File: config.mk
export PLATFORM = ihp-sg13g2
export DESIGN_NAME = mmp_spirx_scheduler_flat
export DESIGN_NICKNAME = d
export VERILOG_FILES = /design/src/rtl/mmp_spirx_scheduler_if.sv /design/src/rtl/mmp_spirx_scheduler.sv /design/src/flat_wrapper.sv
export SDC_FILE = /design/constraint.sdc
export NUM_CORES = 1
export LEC_CHECK = 0
export BUFFER_PORTS_ARGS = -buffer_cell sg13g2_buf_2
export CAP_MARGIN = 25
export CELL_PAD_IN_SITES_DETAIL_PLACEMENT = 1
export CELL_PAD_IN_SITES_GLOBAL_PLACEMENT = 1
export CORE_ASPECT_RATIO = 1.4
export CORE_UTILIZATION = 30
export CTS_BUF_LIST = sg13g2_buf_2 sg13g2_buf_4 sg13g2_buf_8
export DETAILED_ROUTE_END_ITERATION = 12
export PLACE_DENSITY = 0.65
export SETUP_SLACK_MARGIN = 0.02
export SYNTH_ARGS = -nofsm -noshare
export SYNTH_HDL_FRONTEND = slang
export SYNTH_SLANG_ARGS = --single-unit
File: constraint.sdc
create_clock -name clk_SPIRX -period 1.1 [get_ports clk_SPIRX]
set_input_delay 0.055 -clock clk_SPIRX [delete_from_list [all_inputs] [get_ports clk_SPIRX]]
set_output_delay 0.055 -clock clk_SPIRX [all_outputs]
set_load 0.02 [all_outputs]
File: src/rtl/mmp_spirx_scheduler_if.sv
// Bundle between the SPI receive scheduler and its surroundings: SPI pins,
// the FIFO push port and the status outputs.
interface mmp_spirx_scheduler_if;
   logic        spi_cs_n;
   logic        spi_clk;
   logic        spi_mosi;
   logic        fifo_fully;
   logic        push_s;
   logic [23:0] push_dt;
   logic        clr_stat;
   logic        frame_err;
   logic        ovf;
   logic [7:0]  drop_cnt;
   logic        busy;

   modport master (
      output spi_cs_n, spi_clk, spi_mosi, fifo_fully, clr_stat,
      input  push_s, push_dt, frame_err, ovf, drop_cnt, busy
   );

   modport slave (
      input  spi_cs_n, spi_clk, spi_mosi, fifo_fully, clr_stat,
      output push_s, push_dt, frame_err, ovf, drop_cnt, busy
   );
endinterface

File: src/rtl/mmp_spirx_scheduler.sv
// SPI frame receiver and sole requester on the sound-command FIFO push port,
// arbitrating host frames against the internal MUTE write sequencer.
module mmp_spirx_scheduler #(
   parameter int          FRAME_BITS = 24,
   parameter logic [7:0]  DEV_PSG    = 8'h01,
   parameter logic [7:0]  DEV_OPLL   = 8'h02,
   parameter logic [7:0]  CMD_MUTE   = 8'hFF
) (
   input  logic               clk_SPIRX,
   input  logic               i_RST_n,
   mmp_spirx_scheduler_if.slave bus
);

   typedef enum logic [2:0] {IDLE, PUSH, GAP, MUTE_PUSH, MUTE_GAP} state_t;

   localparam logic [4:0] FRAME_BITS_C = 5'(FRAME_BITS);
   localparam logic [3:0] MUTE_WORDS   = 4'd12;
   // Synchroniser idle levels, bit order {sclk, cs_n, mosi}
   localparam logic [2:0] SYNC_RST     = 3'b110;

   logic [2:0] async_in;
   logic [2:0] sync1;
   logic [2:0] sync2;

   assign async_in = {bus.spi_clk, bus.spi_cs_n, bus.spi_mosi};

   genvar gi;
   generate
      for (gi = 0; gi < 3; gi++) begin : g_sync
         logic [2:0] chain_reg;
         always_ff @(posedge clk_SPIRX) begin
            if (!i_RST_n)
               chain_reg <= {3{SYNC_RST[gi]}};
            else
               chain_reg <= {chain_reg[1:0], async_in[gi]};
         end
         assign sync1[gi] = chain_reg[1];
         assign sync2[gi] = chain_reg[2];
      end
   endgenerate

   logic sclk_rise, cs_fall, cs_rise, cs_low, mosi_bit;
   assign sclk_rise = sync1[2] & ~sync2[2];
   assign cs_fall   = ~sync1[1] & sync2[1];
   assign cs_rise   = sync1[1] & ~sync2[1];
   assign cs_low    = ~sync1[1];
   assign mosi_bit  = sync1[0];

   logic [23:0] shift_reg;
   logic [4:0]  bit_cnt_reg;

   always_ff @(posedge clk_SPIRX) begin
      if (!i_RST_n) begin
         shift_reg   <= '0;
         bit_cnt_reg <= '0;
      end else if (cs_fall) begin
         bit_cnt_reg <= '0;
      end else if (sclk_rise && cs_low) begin
         shift_reg <= {shift_reg[22:0], mosi_bit};
         if (bit_cnt_reg != 5'd31)
            bit_cnt_reg <= bit_cnt_reg + 5'd1;
      end
   end

   state_t      state_reg;
   logic        slot_full_reg;
   logic        slot_mute_reg;
   logic [23:0] slot_data_reg;
   logic [3:0]  mute_idx_reg;
   logic        push_s_reg;
   logic [23:0] push_dt_reg;
   logic        frame_err_reg;
   logic        ovf_reg;
   logic [7:0]  drop_cnt_reg;

   logic mute_active, slot_take, is_mute_cmd;
   logic frame_ok, frame_bad, frame_ovf, frame_acc, drop_evt;

   assign mute_active = (state_reg == MUTE_PUSH) || (state_reg == MUTE_GAP);
   // The slot empties this cycle if the FSM consumes it; a new frame may then refill it
   assign slot_take   = (state_reg == IDLE) && slot_full_reg &&
                        (slot_mute_reg || !bus.fifo_fully);
   assign is_mute_cmd = (shift_reg[23:16] == CMD_MUTE);
   assign frame_ok    = cs_rise && (bit_cnt_reg == FRAME_BITS_C);
   assign frame_bad   = cs_rise && (bit_cnt_reg != FRAME_BITS_C);
   assign frame_ovf   = frame_ok && ((slot_full_reg && !slot_take) ||
                                     (is_mute_cmd && mute_active));
   assign frame_acc   = frame_ok && !frame_ovf;
   assign drop_evt    = frame_bad || frame_ovf;

   function automatic logic [23:0] mute_word(input logic [3:0] idx);
      if (idx < 4'd3)
         return {DEV_PSG, 8'h08 + {4'd0, idx}, 8'h00};
      else
         return {DEV_OPLL, 8'h30 + {4'd0, idx} - 8'd3, 8'h0F};
   endfunction

   always_ff @(posedge clk_SPIRX) begin
      if (!i_RST_n) begin
         slot_full_reg <= 1'b0;
         slot_mute_reg <= 1'b0;
         slot_data_reg <= '0;
      end else if (frame_acc) begin
         slot_full_reg <= 1'b1;
         slot_mute_reg <= is_mute_cmd;
         slot_data_reg <= shift_reg;
      end else if (slot_take) begin
         slot_full_reg <= 1'b0;
         slot_mute_reg <= 1'b0;
      end
   end

   // A new drop in the clearing cycle survives the clear
   always_ff @(posedge clk_SPIRX) begin
      if (!i_RST_n) begin
         frame_err_reg <= 1'b0;
         ovf_reg       <= 1'b0;
         drop_cnt_reg  <= '0;
      end else if (bus.clr_stat) begin
         frame_err_reg <= frame_bad;
         ovf_reg       <= frame_ovf;
         drop_cnt_reg  <= drop_evt ? 8'd1 : 8'd0;
      end else begin
         if (frame_bad)
            frame_err_reg <= 1'b1;
         if (frame_ovf)
            ovf_reg <= 1'b1;
         if (drop_evt && drop_cnt_reg != 8'hFF)
            drop_cnt_reg <= drop_cnt_reg + 8'd1;
      end
   end

   // mute_idx_reg holds the index of the next MUTE word still to be pushed
   always_ff @(posedge clk_SPIRX) begin
      if (!i_RST_n) begin
         state_reg    <= IDLE;
         push_s_reg   <= 1'b0;
         push_dt_reg  <= '0;
         mute_idx_reg <= '0;
      end else begin
         push_s_reg <= 1'b0;
         case (state_reg)
            IDLE: begin
               if (slot_take) begin
                  if (slot_mute_reg) begin
                     if (!bus.fifo_fully) begin
                        state_reg    <= MUTE_PUSH;
                        push_s_reg   <= 1'b1;
                        push_dt_reg  <= mute_word(4'd0);
                        mute_idx_reg <= 4'd1;
                     end else begin
                        state_reg    <= MUTE_GAP;
                        mute_idx_reg <= 4'd0;
                     end
                  end else begin
                     state_reg   <= PUSH;
                     push_s_reg  <= 1'b1;
                     push_dt_reg <= slot_data_reg;
                  end
               end
            end
            PUSH:      state_reg <= GAP;
            GAP:       state_reg <= IDLE;
            MUTE_PUSH: state_reg <= MUTE_GAP;
            MUTE_GAP: begin
               if (mute_idx_reg == MUTE_WORDS) begin
                  state_reg <= IDLE;
               end else if (!bus.fifo_fully) begin
                  state_reg    <= MUTE_PUSH;
                  push_s_reg   <= 1'b1;
                  push_dt_reg  <= mute_word(mute_idx_reg);
                  mute_idx_reg <= mute_idx_reg + 4'd1;
               end
            end
            default:   state_reg <= IDLE;
         endcase
      end
   end

   assign bus.push_s    = push_s_reg;
   assign bus.push_dt   = push_dt_reg;
   assign bus.frame_err = frame_err_reg;
   assign bus.ovf       = ovf_reg;
   assign bus.drop_cnt  = drop_cnt_reg;
   assign bus.busy      = slot_full_reg | mute_active;

endmodule

File: src/flat_wrapper.sv
// flat-port wrapper written by rule: the top's interface ports become plain ports
module mmp_spirx_scheduler_flat 
#(
   parameter int          FRAME_BITS = 24,
   parameter logic [7:0]  DEV_PSG    = 8'h01,
   parameter logic [7:0]  DEV_OPLL   = 8'h02,
   parameter logic [7:0]  CMD_MUTE   = 8'hFF
)
  (clk_SPIRX, i_RST_n, bus_spi_cs_n, bus_spi_clk, bus_spi_mosi, bus_fifo_fully, bus_clr_stat, bus_push_s, bus_push_dt, bus_frame_err, bus_ovf, bus_drop_cnt, bus_busy);
  mmp_spirx_scheduler_if bus_i ();
  input  logic clk_SPIRX;
  input  logic i_RST_n;
  input wire logic [$bits(bus_i.spi_cs_n)-1:0] bus_spi_cs_n;
  input wire logic [$bits(bus_i.spi_clk)-1:0] bus_spi_clk;
  input wire logic [$bits(bus_i.spi_mosi)-1:0] bus_spi_mosi;
  input wire logic [$bits(bus_i.fifo_fully)-1:0] bus_fifo_fully;
  input wire logic [$bits(bus_i.clr_stat)-1:0] bus_clr_stat;
  output wire logic [$bits(bus_i.push_s)-1:0] bus_push_s;
  output wire logic [$bits(bus_i.push_dt)-1:0] bus_push_dt;
  output wire logic [$bits(bus_i.frame_err)-1:0] bus_frame_err;
  output wire logic [$bits(bus_i.ovf)-1:0] bus_ovf;
  output wire logic [$bits(bus_i.drop_cnt)-1:0] bus_drop_cnt;
  output wire logic [$bits(bus_i.busy)-1:0] bus_busy;
  assign bus_i.spi_cs_n = bus_spi_cs_n;
  assign bus_i.spi_clk = bus_spi_clk;
  assign bus_i.spi_mosi = bus_spi_mosi;
  assign bus_i.fifo_fully = bus_fifo_fully;
  assign bus_i.clr_stat = bus_clr_stat;
  assign bus_push_s = bus_i.push_s;
  assign bus_push_dt = bus_i.push_dt;
  assign bus_frame_err = bus_i.frame_err;
  assign bus_ovf = bus_i.ovf;
  assign bus_drop_cnt = bus_i.drop_cnt;
  assign bus_busy = bus_i.busy;
  mmp_spirx_scheduler #(.FRAME_BITS(FRAME_BITS), .DEV_PSG(DEV_PSG), .DEV_OPLL(DEV_OPLL), .CMD_MUTE(CMD_MUTE)) u_core (.clk_SPIRX(clk_SPIRX), .i_RST_n(i_RST_n), .bus(bus_i));
endmodule
# Word-level counts from Yosys, hierarchy flattened
# Index checks and enable logic that the tools add are counted.
dict set report word_totals {
  elab_cells 109
  input_bits 7
  register_bits 105
}
dict set report op_classes {
  eq_ne 15
  mux 34
  n_lt_le_gt_ge 1
  bitwise_logic 9
  add_sub_neg 6
  n_reduce_logical 29
}
# op n
set ops {}
lappend ops {{$mux 24} 5}
lappend ops {{$pmux 24 s2} 1}
lappend ops {{$mux 18} 1}
lappend ops {{$mux 4} 4}
lappend ops {{$mux 8} 2}
lappend ops {{$mux 3} 5}
lappend ops {{$mux 1} 13}
lappend ops {{$pmux 3 s4} 1}
lappend ops {{$logic_and 1x1->1} 10}
lappend ops {{$ne 5x5->1 const B} 2}
lappend ops {{$reduce_and 5->1} 2}
lappend ops {{$reduce_bool 2->1} 5}
lappend ops {{$add 8x1->8 const B} 1}
lappend ops {{$eq 8x8->1 const B} 1}
lappend ops {{$ne 8x8->1 const B} 1}
lappend ops {{$pmux 4 s2} 1}
lappend ops {{$sub 8x2->8 const B} 1}
lappend ops {{$add 6x4->7 const A} 1}
lappend ops {{$ne 3x3->1 const B} 2}
lappend ops {{$reduce_and 2->1} 3}
lappend ops {{$add 4x4->5 const A} 1}
lappend ops {{$add 5x1->5 const B} 1}
lappend ops {{$eq 5x5->1 const B} 1}
lappend ops {{$not 1->1} 5}
lappend ops {{other kinds (15)} 24}

# Depth between registers and ports, before layout
dict set report logic_depth {
  word_depth 11
  mapped_depth 8
}

# Worst setup path before layout
# No wires, ideal clock.
dict set report synth_timing {
  path_kind {flip-flop to flip-flop}
  start {reg u_core.state_reg[0]}
  end {reg u_core.drop_cnt_reg[5], in the netlist u_core.bus.drop_cnt[5]}
  stages_incl_launch_ff 8
  setup_slack_ns -0.108
  period_less_slack_ns 1.208
  n_path_buf 2
  setup_ns 0.138
  arrival_ns 1.070
  cell_sequence {dfrbpq_1 nor2_2 buf_8 nand3_1 a221oi_1 buf_8 nor2_2 a221oi_1}
}
dict set report synth_between {
  elab_chain_len 10
}
# item line_no
set synth_lines {}
lappend synth_lines {{start: declaration} mmp_spirx_scheduler.sv:65} ;# state_t state_reg;
lappend synth_lines {{start signal: assignment} mmp_spirx_scheduler.sv:136} ;# state_reg <= IDLE;
lappend synth_lines {{start signal: assignment} mmp_spirx_scheduler.sv:147} ;# state_reg <= MUTE_PUSH;
lappend synth_lines {{start signal: assignment} mmp_spirx_scheduler.sv:152} ;# state_reg <= MUTE_GAP;
lappend synth_lines {{$logic_not 3->1} mmp_spirx_scheduler.sv:81} ;# assign slot_take = (state_reg == IDLE) && slot_full_reg &&
lappend synth_lines {{$logic_and 1x1->1 (2 in series)} mmp_spirx_scheduler.sv:81}
lappend synth_lines {{$logic_not 1->1} mmp_spirx_scheduler.sv:86} ;# assign frame_ovf = frame_ok && ((slot_full_reg && !slot_take) ||
lappend synth_lines {{$logic_and 1x1->1} mmp_spirx_scheduler.sv:86}
lappend synth_lines {{$logic_or 1x1->1 (*)} mmp_spirx_scheduler.sv:86}
lappend synth_lines {{$logic_and 1x1->1 (*)} mmp_spirx_scheduler.sv:86}
lappend synth_lines {{$logic_or 1x1->1 (*)} mmp_spirx_scheduler.sv:89} ;# assign drop_evt = frame_bad || frame_ovf;
lappend synth_lines {{$logic_and 1x1->1 (*)} mmp_spirx_scheduler.sv:128} ;# if (drop_evt && drop_cnt_reg != 8'hFF)
lappend synth_lines {{$reduce_bool 2->1 (no line) (*)} --}
lappend synth_lines {{end signal: assignment} mmp_spirx_scheduler.sv:122} ;# drop_cnt_reg <= drop_evt ? 8'd1 : 8'd0;
lappend synth_lines {{end signal: assignment} mmp_spirx_scheduler.sv:129} ;# drop_cnt_reg <= drop_cnt_reg + 8'd1;
lappend synth_lines {{end: declaration} mmp_spirx_scheduler.sv:74} ;# logic [7:0] drop_cnt_reg;
# Every way passes the cells marked *; elsewhere a longest branch is shown, timed or not.
# A chain may end at the register's enable or synchronous reset.

# Worst setup path after layout
dict set report layout_timing {
  start {reg u_core.state_reg[0]}
  end {reg u_core.drop_cnt_reg[6], in the netlist u_core.bus.drop_cnt[6]}
}
# Same word-level chain as after synthesis.

==> impl_results.rst <==
.. list-table::
   :header-rows: 1

   * - Metric
     - Value
   * - Average footprint of a synthesized cell
     - ~17 µm²
   * - FF-to-FF path depth
     - 8
   * - Wire length per cell after detailed routing
     - 22.7 µm
   * - Worst vdd rail ir drop
     - 0.00820 V
   * - Cell Pwr Density
     - around 610 nW/µm²
   * - Final wirelength
     - 18.0 mm
   * - Layout Area Growth over Synthesis
     - 34.2%
   * - Largest net degree at the start of global routing
     - 17
   * - Post-route cell area
     - 12,100 µm²
   * - Data required time at the worst endpoint
     - 1.21 ns
   * - Clock tree from TritonCTS
     - done
   * - Detailed-routing iteration count for the pre-antenna-repair pass
     - 4
   * - Final-report hold violation count
     - 0
   * - Number of max-slew violations in the final report
     - 0
   * - Setup CP Type
     - reg -> reg
   * - Cts bufs inserted
     - 17
   * - Number of distinct standard cells referenced by the synthesized netlist
     - 30
   * - Most frequent cells in the layout
     - 105 x sg13g2_tiehi, 102 x sg13g2_dfrbpq_1, 75 x sg13g2_buf_1, 61 x sg13g2_a21oi_1, 60 x sg13g2_buf_2
   * - Failing checks
     - max-fanout violations, negative setup slack
   * - Number of vias after detailed routing
     - 4,155
   * - DRC violations left
     - 0
   * - Final sum of negative setup slack
     - -2.84 ns
   * - Clock input transition at the sequential cells of the worst setup and hold paths
     - 0.03 ns
   * - Count of mapped cells out of synthesis
     - 541
   * - Post-layout min period
     - 1.23 ns
   * - Area taken by flip-flops and latches
     - just over 5000 µm²
   * - Maximum achievable frequency
     - 811 MHz
   * - Leading area contributor after synthesis
     - sg13g2_dfrbpq_1
   * - RSZ-0062 raised after global routing
     - yes
   * - Number of standard cells in the final layout excluding fillers
     - 796
   * - Number of global-route vias before repair
     - 4,533
   * - Data arrival time of the critical path
     - around 1.4 ns
   * - Horizontal extent of the die
     - approximately 180 µm
   * - Leakage power summed over all cells
     - 1070 nW
   * - Die Y-Extent
     - 240 µm
   * - Reg-to-reg slack, setup
     - -0.13 ns
   * - Number of well taps
     - 0
   * - Area fraction in and, or, nand and nor cells after synthesis
     - a little under a quarter
   * - Post-DP HPWL
     - 13.8 mm
   * - Input/output buffers
     - 42
   * - Fraction of the mapped netlist area in compound gates
     - 13.2%
   * - Global route overflow
     - 0
   * - Crit start category
     - flop
   * - Outcome
     - finished with violations
   * - Post-route worst setup slack
     - -0.133 ns
   * - H-tree levels
     - 4
   * - Startpoint of the lowest-slack register-to-register path
     - u_core.state_reg[0]
   * - Vias/cell
     - 5.22
   * - Share of post-route cells with drive strength above 1
     - 21.2%
   * - Post-synthesis register bit count
     - around 110
   * - Post-route ant nets
     - 0
   * - Count of routing violations after the opening detailed-route iteration
     - 186
   * - Skew-Pair Late Insertion Delay
     - 0.23 ns
   * - Yosys warns
     - 1
   * - Most common cell after layout, fill and taps aside
     - sg13g2_tiehi
   * - Initial antenna violation count
     - 0
   * - Worst hold path type
     - in -> reg
   * - Worst hold stages
     - 3
   * - Final total power
     - 7.38 mW
   * - Clock net sink count
     - 105
   * - Master cell of the clock root buffer
     - sg13g2_buf_8
   * - Fraction of synthesized area in multiplexers
     - less than 1%
   * - Dominant combinational cell family by area after synthesis
     - simple AND/OR/NAND/NOR gates
   * - Max Root-Sink Buffers
     - 2
   * - Actual slew at the worst max-slew pin
     - 0.286 ns
   * - Effective utilization at floorplan
     - between 30% and 40%
   * - Area fraction of the dominant cell type after synthesis
     - 57.0%
   * - Max-fanout violation count
     - 1
   * - Fill cells
     - 2,044
   * - Core Rows
     - 53
   * - Top cells by area, synth
     - sg13g2_dfrbpq_1 57%, sg13g2_a21oi_1 8.0%, sg13g2_nand2_1 6.4%, sg13g2_nand2b_1 5.9%, sg13g2_nor2_1 2.5%
   * - Number of placed instances with taps included
     - 751
   * - Sequential fraction of the synthesis area
     - 57.0%
   * - Tcrit/Tclk final
     - 112%
   * - Maximum capacitance violations
     - 0
   * - Die area
     - 43,700 µm²
   * - I/O pins
     - 43
   * - Max-Slew Margin vs Limit
     - 88.6%
   * - Clock skew
     - 0.00377 ns
   * - First-pass GRT wire length
     - 28.7 mm
   * - GRT Overall Usage
     - 5.63%
   * - Share of the core filled with cells
     - 41.4%
   * - Routability cong.
     - 0.475
   * - Launch point of the worst path
     - u_core.state_reg[0]
   * - Start point of the worst min-delay path
     - bus_clr_stat
   * - Fin nets
     - between 700 and 800
   * - Multi-input combinational cell area
     - 3670 µm²
   * - Area of the core
     - 29,200 µm²
   * - Area of the mapped netlist
     - between 9000 and 10,000 µm²
   * - CP endpoint kind
     - flop
   * - N_diodes
     - 0
   * - Final setup violating endpoints
     - 53
   * - CP max FO
     - 8
   * - Share of the synthesized netlist area taken by xor and xnor gates
     - 0.482%
   * - Area after DPL
     - 10,900 µm²
logic make-up (layout without fill, tap and decap cells):
kind of cell | after synthesis | after routing
other | 1 | 105
AO/OA/AOI/OAI | 120 | 120
multiplexers | 2 | 2
flip-flops | 105 | 105
AND/OR/NAND/NOR | 254 | 254
XOR/XNOR | 3 | 3
buffers and inverters | 56 | 207
cell usage after synthesis (all sizes together):
cell and n:
inv 15, mux2 2, nand4 11, a221oi 13, or3 3, nand2 80, a21oi 81, and2 14
nand3 21, nor3 15, xor2 3, or2 4, dfrbpq 105, o21ai 15, nand3b 3, nor2b 9
a21o 3, and3 2, nand2b 59, buf 41, tiehi 1, a22oi 8, nor2 33
stage by stage:
step                hold WS (ns)  worst slack, ns
floorplan                  0.146          -0.0683
global route              0.0276           -0.216
global placement           0.214           -0.132
finish                    0.0481           -0.133
detailed placement         0.215           -0.141
CTS                       0.0271           -0.133
worst max-delay path, stage by stage, from the launching register on:
cell and delay [ns]:
sg13g2_dfrbpq_2 0.20, sg13g2_and2_1 0.09, sg13g2_mux2_2 0.15, sg13g2_buf_1 0.07, sg13g2_a221oi_1 0.20, sg13g2_buf_8 0.14, sg13g2_buf_1 0.08, sg13g2_nor3_2 0.04
sg13g2_mux2_1 0.14
routing by layer:
metal	track usage, %	up-vias	wire length (µm)
Metal5	0	-	0
Metal1	-	2315	-
Metal3	7.74	27	6680
Metal2	15.7	1813	11200
Metal4	0	0	145
area by class of cell:
type,count,share of cell area [%]
flip-flops and latches,105,42.5
multi-input cells,379,30.2
repair buffers,168,16.6
tie cells,105,6.29
clock buffers,17,3.31
inverters,15,0.719
clock inverters,7,0.314
where the power goes:
part / switching (mW) / total, mW / internal (mW)
combinational: 0.109 / 0.147 / 0.0378
clock: 0.931 / 2.08 / 1.15
sequential: 0.00248 / 5.16 / 5.15
final timing paths:
check	end
worst max-delay path	u_core.bus.drop_cnt[6]
worst min-delay path	u_core.bus.drop_cnt[7]
worst max register to register	u_core.bus.drop_cnt[6]
worst min register to register	u_core.g_sync[0].chain_reg[1]
what timing repair did:
| action | in CTS | in global routing |
|---|---|---|
| hold buffers | 3 | 0 |
| setup buffers | 8 | 10 |
| hold endpoints to repair | 3 | 0 |
| setup endpoints to repair | 66 | 88 |
| resized for setup | 37 | 40 |
| pin swaps | 20 | 29 |
Power figures use the tool's default switching activity.
